[config.mk]
export PLATFORM = ihp-sg13g2
export DESIGN_NAME = i2c_txn_scheduler
export DESIGN_NICKNAME = d
export VERILOG_FILES = /design/src/rtl/i2c_txn_scheduler.sv
export SDC_FILE = /design/constraint.sdc
export NUM_CORES = 1
export LEC_CHECK = 0
export BUFFER_PORTS_ARGS = -buffer_cell sg13g2_buf_4
export CORE_ASPECT_RATIO = 1.25
export CORE_UTILIZATION = 40
export CTS_CLUSTER_SIZE = 4
export DETAILED_ROUTE_END_ITERATION = 6
export PLACE_DENSITY = 0.69
export SLEW_MARGIN = 20
export SYNTH_ARGS = -nofsm -noshare
export SYNTH_HDL_FRONTEND = slang
export SYNTH_SLANG_ARGS = --single-unit
[constraint.sdc]
create_clock -name CLK -period 1.7 [get_ports CLK]
set_input_delay 0.255 -clock CLK [delete_from_list [all_inputs] [get_ports CLK]]
set_output_delay 0.255 -clock CLK [all_outputs]
set_load 0.01 [all_outputs]
[src/rtl/i2c_txn_scheduler.sv]
// Arbitrates the i2c_master between a host command port and a periodic temperature poll.
// It runs one fixed-length transaction at a time and captures read data when the transaction ends.
module i2c_txn_scheduler #(
    parameter int unsigned POLL_PERIOD = 1000,
    parameter int unsigned XFER_CYCLES = 200,
    parameter logic [2:0]  SENSOR_ADR  = 3'b101
) (
    input  logic       CLK,
    input  logic       RES,
    input  logic       host_req,
    input  logic       host_rw,
    input  logic [2:0] host_adr,
    input  logic [7:0] host_wdata,
    output logic       host_ack,
    output logic       host_done,
    output logic [7:0] host_rdata,
    input  logic       poll_en,
    output logic [7:0] temp_val,
    output logic       temp_valid,
    output logic       m_start,
    output logic       m_rw,
    output logic [2:0] m_adr,
    output logic [7:0] m_wdata,
    input  logic [7:0] m_rdata,
    output logic       busy
);

    localparam int unsigned PCW = $clog2(POLL_PERIOD);
    localparam int unsigned XCW = (XFER_CYCLES > 1) ? $clog2(XFER_CYCLES) : 1;
    localparam logic [PCW-1:0] POLL_RELOAD = PCW'(POLL_PERIOD - 1);
    localparam logic [XCW-1:0] XFER_RELOAD = XCW'(XFER_CYCLES - 1);

    typedef enum logic [1:0] {IDLE, ISSUE, WAIT, CAPTURE} state_t;
    typedef enum logic {SRC_HOST, SRC_POLL} src_t;

    state_t         state, state_n;
    src_t           last_grant, last_grant_n;
    logic [XCW-1:0] wait_cnt, wait_cnt_n;
    logic [PCW-1:0] poll_cnt, poll_cnt_n;
    logic           poll_pending, poll_pending_n;
    logic           poll_grant;
    logic           poll_expire;

    logic       host_ack_n, host_done_n, temp_valid_n, m_start_n, busy_n, m_rw_n;
    logic [2:0] m_adr_n;
    logic [7:0] m_wdata_n, host_rdata_n, temp_val_n;

    // Poll timer; a same-cycle expiry outranks the clear from a poll grant
    always_comb begin
        poll_expire    = poll_en && (poll_cnt == '0);
        poll_cnt_n     = poll_cnt - PCW'(1);
        poll_pending_n = poll_pending;
        if (!poll_en) begin
            poll_cnt_n     = POLL_RELOAD;
            poll_pending_n = 1'b0;
        end else if (poll_expire) begin
            poll_cnt_n     = POLL_RELOAD;
            poll_pending_n = 1'b1;
        end else if (poll_grant) begin
            poll_pending_n = 1'b0;
        end
    end

    // Next-state and registered-output logic
    always_comb begin
        state_n      = state;
        last_grant_n = last_grant;
        wait_cnt_n   = wait_cnt;
        poll_grant   = 1'b0;
        host_ack_n   = 1'b0;
        host_done_n  = 1'b0;
        temp_valid_n = 1'b0;
        m_start_n    = 1'b0;
        m_rw_n       = m_rw;
        m_adr_n      = m_adr;
        m_wdata_n    = m_wdata;
        host_rdata_n = host_rdata;
        temp_val_n   = temp_val;

        case (state)
            IDLE: begin
                if (host_req && (!poll_pending || last_grant == SRC_POLL)) begin
                    m_rw_n       = host_rw;
                    m_adr_n      = host_adr;
                    m_wdata_n    = host_wdata;
                    last_grant_n = SRC_HOST;
                    host_ack_n   = 1'b1;
                    m_start_n    = 1'b1;
                    state_n      = ISSUE;
                end else if (poll_pending) begin
                    m_rw_n       = 1'b1;
                    m_adr_n      = SENSOR_ADR;
                    m_wdata_n    = 8'h00;
                    last_grant_n = SRC_POLL;
                    poll_grant   = 1'b1;
                    m_start_n    = 1'b1;
                    state_n      = ISSUE;
                end
            end
            ISSUE: begin
                wait_cnt_n = XFER_RELOAD;
                state_n    = WAIT;
            end
            WAIT: begin
                if (wait_cnt == '0) begin
                    // Done/valid and captured data become visible together in CAPTURE
                    state_n = CAPTURE;
                    if (last_grant == SRC_HOST) begin
                        host_done_n = 1'b1;
                        if (m_rw) host_rdata_n = m_rdata;
                    end else begin
                        temp_valid_n = 1'b1;
                        temp_val_n   = m_rdata;
                    end
                end else begin
                    wait_cnt_n = wait_cnt - XCW'(1);
                end
            end
            CAPTURE: state_n = IDLE;
            default: state_n = IDLE;
        endcase

        busy_n = (state_n != IDLE);
    end

    always_ff @(posedge CLK or posedge RES) begin
        if (RES) begin
            state        <= IDLE;
            last_grant   <= SRC_POLL;
            wait_cnt     <= '0;
            poll_cnt     <= POLL_RELOAD;
            poll_pending <= 1'b0;
            host_ack     <= 1'b0;
            host_done    <= 1'b0;
            host_rdata   <= 8'h00;
            temp_val     <= 8'h00;
            temp_valid   <= 1'b0;
            m_start      <= 1'b0;
            m_rw         <= 1'b0;
            m_adr        <= 3'b000;
            m_wdata      <= 8'h00;
            busy         <= 1'b0;
        end else begin
            state        <= state_n;
            last_grant   <= last_grant_n;
            wait_cnt     <= wait_cnt_n;
            poll_cnt     <= poll_cnt_n;
            poll_pending <= poll_pending_n;
            host_ack     <= host_ack_n;
            host_done    <= host_done_n;
            host_rdata   <= host_rdata_n;
            temp_val     <= temp_val_n;
            temp_valid   <= temp_valid_n;
            m_start      <= m_start_n;
            m_rw         <= m_rw_n;
            m_adr        <= m_adr_n;
            m_wdata      <= m_wdata_n;
            busy         <= busy_n;
        end
    end

endmodule

[ihp-sg13g2_excerpts/config.mk]
# Excerpt of ihp-sg13g2/config.mk
# The design's config.mk overrides what is set with ?=.
export DONT_USE_CELLS += \
sg13g2_lgcp_1 \
sg13g2_sighold \
sg13g2_slgcp_1 \
sg13g2_dfrbp_2
export IO_PLACER_V ?= Metal2
export IO_PLACER_H ?= Metal3
export CORE_MARGIN ?= 17.5
export PLACE_DENSITY ?= 0.65
export MIN_ROUTING_LAYER    ?= Metal2
export MAX_ROUTING_LAYER    ?= Metal5
[ihp-sg13g2_excerpts/tech.lef]
# Excerpt of ihp-sg13g2/lef/sg13g2_tech.lef
LAYER Metal2
  TYPE ROUTING ;
  DIRECTION VERTICAL ;
  PITCH 0.48 ;
  WIDTH 0.20 ;
END Metal2
LAYER Metal3
  TYPE ROUTING ;
  DIRECTION HORIZONTAL ;
  PITCH 0.42 ;
  WIDTH 0.20 ;
END Metal3
LAYER Metal4
  TYPE ROUTING ;
  DIRECTION VERTICAL ;
  PITCH 0.48 ;
  WIDTH 0.20 ;
END Metal4
LAYER Metal5
  TYPE ROUTING ;
  DIRECTION HORIZONTAL ;
  PITCH 0.42 ;
  WIDTH 0.20 ;
END Metal5
# Excerpt of ihp-sg13g2/lef/sg13g2_stdcell.lef
SITE CoreSite
  CLASS CORE ;
  SIZE 0.48 BY 3.78 ;
END CoreSite
[ihp-sg13g2_excerpts/setRC.tcl]
# Excerpt of ihp-sg13g2/setRC.tcl
# Resistance in kohm and capacitance in pF, per um of wire. Final timing uses extracted values instead.
set_layer_rc -layer Metal2 -resistance 2.53519E-03 -capacitance 1.69121E-04
set_layer_rc -layer Metal3 -resistance 1.54329E-03 -capacitance 1.82832E-04
set_layer_rc -layer Metal4 -resistance 6.31424E-04 -capacitance 1.66454E-04
set_layer_rc -layer Metal5 -resistance 6.84051E-04 -capacitance 8.57431E-05
set_wire_rc -signal -resistance 2.07259E-03 -capacitance 1.73072E-04
set_wire_rc -clock -resistance 2.48603E-03 -capacitance 1.44812E-04
[ihp-sg13g2_excerpts/cells.lib]
/* Parts of the Liberty data used for synthesis and timing (excerpt, values as in the source). It
   holds, for a selection of cell families, the type with the most total area after synthesis. It
   also covers part of the worst setup path after synthesis. Delay tables are given for some arcs of
   that path. Further tables are examples, with their first few index points only. Everything else
   is left out. */
/* ihp-sg13g2/lib/sg13g2_stdcell_typ_1p20V_25C.lib */
library (sg13g2_stdcell_typ_1p20V_25C) {
  delay_model : table_lookup;
  capacitive_load_unit (1,pf);
  leakage_power_unit : "1pW";
  time_unit : "1ns";
  voltage_unit : "1V";
  nom_temperature : 25;
  nom_voltage : 1.2;
  operating_conditions (sg13g2_stdcell_typ_1p20V_25C) {
    process : 1;
    temperature : 25;
    voltage : 1.2;
  }
  lu_table_template (TIMING_DELAY_7x7ds1) {
    variable_1 : input_net_transition;
    variable_2 : total_output_net_capacitance;
  }
  power_lut_template (passive_POWER_7x1ds1) {
    variable_1 : input_transition_time;
  }
  cell (sg13g2_a22oi_1) {
    area : 10.8486;
    cell_leakage_power : 138.865;
    pin (Y) {
      direction : "output";
      function : "!((A1*A2)+(B1*B2))";
    }
    pin (A1) {
      direction : "input";
      capacitance : 0.00310361;
    }
    pin (A2) {
      direction : "input";
      capacitance : 0.00309569;
    }
    pin (B1) {
      direction : "input";
      capacitance : 0.00303787;
    }
    pin (B2) {
      direction : "input";
      capacitance : 0.00301539;
    }
  }
  cell (sg13g2_buf_4) {
    area : 14.5152;
    pin (X) {
      direction : "output";
      function : "A";
      timing () {
        related_pin : "A";
        timing_sense : positive_unate;
        timing_type : combinational;
        cell_fall (TIMING_DELAY_7x7ds1) {
          index_1 ("0.0186, 0.0966, 0.174, 0.3294, 0.6408, 1.263, 2.5074");
          index_2 ("0.001, 0.0936, 0.156, 0.2592, 0.432, 0.72, 1.2");
          values ( \
            "0.0624446, 0.126646, 0.162059, 0.219971, 0.3164, 0.47678, 0.744084", \
            "0.0998451, 0.165055, 0.200625, 0.258456, 0.354944, 0.515315, 0.782426", \
            "0.124525, 0.191821, 0.227359, 0.285247, 0.381483, 0.541902, 0.809068", \
            "0.159644, 0.231784, 0.267445, 0.325087, 0.421314, 0.581694, 0.848629", \
            "0.206049, 0.287523, 0.324136, 0.381138, 0.476863, 0.636349, 0.903047", \
            "0.260422, 0.356317, 0.393672, 0.451581, 0.546171, 0.704788, 0.970741", \
            "0.316414, 0.433542, 0.476436, 0.536923, 0.632485, 0.792146, 1.05667" \
          );
        }
      }
    }
    pin (A) {
      direction : "input";
      capacitance : 0.00370215;
    }
  }
  cell (sg13g2_dfrbpq_1) {
    area : 48.9888;
    cell_leakage_power : 510.516;
    pin (Q) {
      direction : "output";
      function : "IQ";
      timing () {
        related_pin : "CLK";
        timing_sense : non_unate;
        timing_type : rising_edge;
        cell_fall (TIMING_DELAY_7x7ds1) {
          index_1 ("0.0186, 0.0966, 0.174, 0.3294, 0.6408, 1.263, 2.5074");
          index_2 ("0.001, 0.0234, 0.039, 0.0648, 0.108, 0.18, 0.3");
          values ( \
            "0.154285, 0.209118, 0.243731, 0.300859, 0.396453, 0.555453, 0.820278", \
            "0.191894, 0.246853, 0.281603, 0.338701, 0.434144, 0.593605, 0.857955", \
            "0.217177, 0.272107, 0.306819, 0.363899, 0.459339, 0.618299, 0.883161", \
            "0.253708, 0.308658, 0.343414, 0.400468, 0.495945, 0.654813, 0.919667", \
            "0.304544, 0.359502, 0.394272, 0.451322, 0.546755, 0.705678, 0.97054", \
            "0.373717, 0.428682, 0.463415, 0.520528, 0.615938, 0.774976, 1.03977", \
            "0.460282, 0.51517, 0.549932, 0.607023, 0.702482, 0.861511, 1.12629" \
          );
        }
      }
    }
    pin (CLK) {
      direction : "input";
      capacitance : 0.00276968;
      internal_power () {
        rise_power (passive_POWER_7x1ds1) {
          index_1 ("0.0186, 0.0966, 0.174");
          values ( \
            "0.0110468, 0.0106605, 0.0106869" \
          );
        }
      }
    }
    pin (D) {
      direction : "input";
      capacitance : 0.00141962;
    }
    pin (RESET_B) {
      direction : "input";
      capacitance : 0.00508666;
    }
    ff (IQ,IQN) {
      clear : "RESET_B'";
      clocked_on : "CLK";
      next_state : "D";
    }
  }
  cell (sg13g2_inv_1) {
    area : 5.4432;
    cell_leakage_power : 63.0032;
    pin (Y) {
      direction : "output";
      function : "!(A)";
    }
    pin (A) {
      direction : "input";
      capacitance : 0.00286745;
    }
  }
  cell (sg13g2_mux2_1) {
    area : 18.144;
    cell_leakage_power : 246.339;
    pin (X) {
      direction : "output";
      function : "(!S*A0)+(S*A1)";
    }
    pin (A0) {
      direction : "input";
      capacitance : 0.00278055;
    }
    pin (A1) {
      direction : "input";
      capacitance : 0.00288461;
    }
    pin (S) {
      direction : "input";
      capacitance : 0.00505031;
    }
  }
  cell (sg13g2_o21ai_1) {
    area : 9.072;
    cell_leakage_power : 126.64;
    pin (Y) {
      direction : "output";
      function : "!((A1+A2)*B1)";
    }
    pin (A1) {
      direction : "input";
      capacitance : 0.00337155;
    }
    pin (A2) {
      direction : "input";
      capacitance : 0.0033406;
    }
    pin (B1) {
      direction : "input";
      capacitance : 0.00320963;
    }
  }
  cell (sg13g2_or4_1) {
    area : 14.5152;
    pin (X) {
      direction : "output";
      function : "(A+B+C+D)";
      timing () {
        related_pin : "C";
        timing_sense : positive_unate;
        timing_type : combinational;
        cell_fall (TIMING_DELAY_7x7ds1) {
          index_1 ("0.0186, 0.0966, 0.174, 0.3294, 0.6408, 1.263, 2.5074");
          index_2 ("0.001, 0.0234, 0.039, 0.0648, 0.108, 0.18, 0.3");
          values ( \
            "0.166238, 0.252877, 0.294672, 0.356589, 0.454799, 0.615515, 0.882243", \
            "0.191865, 0.279143, 0.320768, 0.382448, 0.481033, 0.642073, 0.908289", \
            "0.213231, 0.301363, 0.343039, 0.405562, 0.50387, 0.664672, 0.931329", \
            "0.247228, 0.338341, 0.380683, 0.443769, 0.542969, 0.704174, 0.971078", \
            "0.297217, 0.393971, 0.437515, 0.501449, 0.600507, 0.762731, 1.03029", \
            "0.365647, 0.474943, 0.520786, 0.586176, 0.686071, 0.84759, 1.11574", \
            "0.463388, 0.592386, 0.643482, 0.712625, 0.816076, 0.978397, 1.24595" \
          );
        }
      }
    }
    pin (A) {
      direction : "input";
      capacitance : 0.00258785;
    }
    pin (B) {
      direction : "input";
      capacitance : 0.00249715;
    }
    pin (C) {
      direction : "input";
      capacitance : 0.00246439;
    }
    pin (D) {
      direction : "input";
      capacitance : 0.00238229;
    }
  }
}
# The excerpt's cells in the synthesized netlist
[synth_cell_usage] cell_type="dfrbpq_1" count=55 total_area_um2=2694.4
[synth_cell_usage] cell_type="mux2_1" count=16 total_area_um2=290.3
[synth_cell_usage] cell_type="a22oi_1" count=12 total_area_um2=130.2
[synth_cell_usage] cell_type="inv_1" count=22 total_area_um2=119.8
[synth_cell_usage] cell_type="o21ai_1" count=12 total_area_um2=108.9
[synth_cell_usage] cell_type="buf_4" count=2 total_area_um2=29.0
[synth_cell_usage] cell_type="or4_1" count=2 total_area_um2=29.0
[synth_cell_usage] cell_type="other types (18)" count=76 total_area_um2=742.1
[synth_cell_usage] cell_type="all cells" count=197 total_area_um2=4143.6

# Slew, load and delay along the worst setup path after synthesis
# Ideal clock, no wire load.
[synth_path_start] path_kind="register to register" launch_clock_arrival_ns=0.0000
[synth_arcs] cell_type="dfrbpq_1" pins="CLK -> Q" edges="rise -> fall" input_slew_ns=0.0000 load_cap_pF=0.0153 cell_delay_ns=0.1803
[synth_arcs] cell_type="nor3_2" pins="A -> Y" edges="fall -> rise" input_slew_ns=0.0555 load_cap_pF=0.0147 cell_delay_ns=0.1434
[synth_arcs] cell_type="nand2_2" pins="B -> Y" edges="rise -> fall" input_slew_ns=0.1326 load_cap_pF=0.0204 cell_delay_ns=0.1151
[synth_arcs] cell_type="or4_1" pins="C -> X" edges="fall -> fall" input_slew_ns=0.0855 load_cap_pF=0.0036 cell_delay_ns=0.1981
[synth_arcs] cell_type="buf_4" pins="A -> X" edges="fall -> fall" input_slew_ns=0.0440 load_cap_pF=0.0400 cell_delay_ns=0.1018
[synth_arcs] cell_type="mux2_1" pins="S -> X" edges="fall -> rise" input_slew_ns=0.0454 load_cap_pF=0.0014 cell_delay_ns=0.1283
[synth_path_end] arrival_time_ns=0.8669 required_time_ns=1.5818 setup_slack_ns=0.7149

==> out/metrics.cfg <==
[detailed_routing]
dr_wl_metal3_um=2790
dr_wl_metal4_um=92
detail-route-antenna-nets=0
drt_wl_total_um=6790
vias=1536
wl_per_cell_um=25.2
top_layer_used=Metal4
viasPerCell=5.69
drt-metal2-wl_um=3910
drt-initial-drc-count=52
drcViolationCount=0
dr.pass1.iters=4

[timing]
maxSlewHeadroom=0.906
tightest_slew_ns=0.235
drv_slew=0
setup_violations=0
rsz0062_at_grt=no
fin_crit_sh=0.696
fin_skew_ns=0.00517
clock.fmax_mhz=845
setup_tns_ns=0
setup_slack_ns=0.516
hold_viol_final=0
drv_fanout=0
min_period_ns=1.18

[clocking]
cts_tree=done
numCtsBuffers=9
cts_hold_buf=0
clock_path_buffers=2
clock_sinks=55
cts-root-buf=buf_4
postCtsResizedCells=0
clock_latency_ns=0.23
clk_pin_slew_ns=0.05
htreeDepth=3
postCtsSetupRepairBufs=0

[synth]
synth_seq_area_share=0.650
syn_area_um2=4140
syn_inst=197
synth_area_leaders=dfrbpq_1 65%, mux2_1 7.0%, a22oi_1 3.1%
synth_top_area_frac=0.650
synth_warnings=1
synth_nets=221
ys_ff_latch=55
yosysTopAreaCell=dfrbpq_1
syn_area_per_cell_um2=21.0
synth_cell_type_count=25

[power_and_ir_drop]
power_switching_w=0.000294
internal_power_w=0.00196
swShare=0.130
p_leak_nw=331
seqPwrFrac=0.766
p_comb_frac=0.035
p_per_area_nw_per_um2=440
worst_ir_drop_vdd_mv=6.74
power_frac_clock=0.200

[setup_path]
worst_setup_path_start_kind=flop
arrival_ns=1.30
critPathMaxStageDelay_ns=0.22
path_max_fanout=7
rrSetupSlack_ns=0.52
endpoint_kind=flop
cpMaxStageDelayCell=dfrbpq_1
critical_path_required_ns=1.81
crit_type=reg2reg
crit_path_cell_trace=nor3_2, nand2_2, nor3_1, buf_1, mux2_1

[place]
io_buffer_count=56
dp_hpwl_um=5390
place_ws_ns=0.513
gp_congestion=0.532

[final_layout]
fillers=562
drive_gt1_frac=0.263
n_antenna_cell=0
syn_to_final_growth_pct=23.8
fin_nets=295
fin_util=0.516

[global_routing]
antenna_found_initial=0
grt_pass1_vias=1683
gr-total-overflow=0
grt_max_degree=9
grt_pass1_wl_um=10900
track_usage=0.0535

[floorplan]
taps=0
boundaryPins=57
coreArea_um2=9940
die_w_um=126
rows=29
die_y_um=149
start_util=0.417
die-area_um2=18800

[job]
cap_violations=0

[run_status]
outcome=complete, no violations

[hold_path]
min_path_type=in2reg

[worst max-delay path, delay by kind of cell, from the launching register on]
kind	cells	cell delay, ns
AND/OR/NAND/NOR	3	0.47
multiplexers	1	0.19
buffers and inverters	1	0.19
flip-flops	1	0.22
[cells in the mapped netlist]
library cell / number
nor3_2: 3
buf_2: 1
a21oi_1: 5
xor2_1: 3
and3_1: 2
nor3_1: 3
nand4_1: 2
a21o_1: 2
nand2_1: 10
mux2_1: 16
dfrbpq_1: 55
or4_1: 2
nand3b_1: 1
inv_1: 22
o21ai_1: 12
and2_1: 5
and4_1: 2
a22oi_1: 12
buf_4: 2
buf_1: 3
nand3_1: 9
xnor2_1: 5
nand2_2: 2
nor2_1: 14
nand2b_1: 4
[registers in the layout, summed over array words and instances, names as in the netlist]
name          cells
m_wdata           8
poll_pending      1
last_grant        1
host_ack          1
wait_cnt          8
m_adr             3
poll_cnt         10
temp_val          8
m_rw              1
temp_valid        1
host_rdata        8
host_done         1
busy              1
state             2
m_start           1
[metal layers]
layer / up-vias / global-route usage
Metal3: 12 / 0.0821
Metal1: 862 / -
Metal5: - / 0
Metal2: 662 / 0.134
Metal4: 0 / 0.00534
[cells in the final DEF, fill, tap and decap left out, types with 4 or more instances in the layout]
master | netlist | final
a22oi_1 | 12 | 12
a21oi_1 | 5 | 5
inv_1 | 22 | 23
xnor2_1 | 5 | 5
o21ai_1 | 12 | 12
dfrbpq_1 | 55 | 55
buf_1 | 3 | 12
mux2_1 | 16 | 16
nand2b_1 | 4 | 4
nand2_1 | 10 | 10
and2_1 | 5 | 5
nand3_1 | 9 | 9
buf_4 | 2 | 65
nor2_1 | 14 | 14
[final cells by class]
cell class,instances,area (µm²),area share
sequential,55,2690,0.525
timing repair buffer,69,909,0.177
clock inverter,1,5.44,0.00106
multi-input combinational,114,1270,0.248
clock buffer,9,131,0.0255
inverter,22,120,0.0233
[per-stage QoR]
step	total power, W	hold slack, ns	cell area [µm²]	cells
detailed placement	0.00183	0.281	4990	260
finish	0.00225	0.181	5130	270
global placement	0.00183	0.276	4990	260
CTS	0.00227	0.170	5130	270
global route	0.00232	0.165	5130	270
floorplan	0.00178	0.260	4140	197
[worst paths after layout]
path,startpoint,end,depth (start not counted)
min reg2reg,poll_cnt[0],poll_cnt[0],1
min in group asynchronous,RES,host_rdata[3],2
max,wait_cnt[1],temp_val[4],5
max in group asynchronous,RES,temp_val[5],4
max reg2reg,wait_cnt[1],temp_val[4],5
min,poll_en,poll_cnt[9],2
[logic make-up (layout without fill, tap and decap cells)]
group | count (synthesis) | count (layout) | synth area share
AND/OR/NAND/NOR | 59 | 59 | 0.134
flip-flops | 55 | 55 | 0.650
AO/OA/AOI/OAI | 31 | 31 | 0.0748
buffers and inverters | 28 | 101 | 0.0433
multiplexers | 16 | 16 | 0.0701
XOR/XNOR | 8 | 8 | 0.0280
[power by group through the flow]
stage | clock network [W] | registers, W | logic, W
floorplan | 0 | 0.00175 | 0.0000246
global placement | 0 | 0.00175 | 0.0000788
detailed placement | 0 | 0.00175 | 0.0000792
CTS | 0.000467 | 0.00173 | 0.0000799
global route | 0.000514 | 0.00172 | 0.0000859
finish | 0.000450 | 0.00173 | 0.0000783
Power figures use the tool's default switching activity.
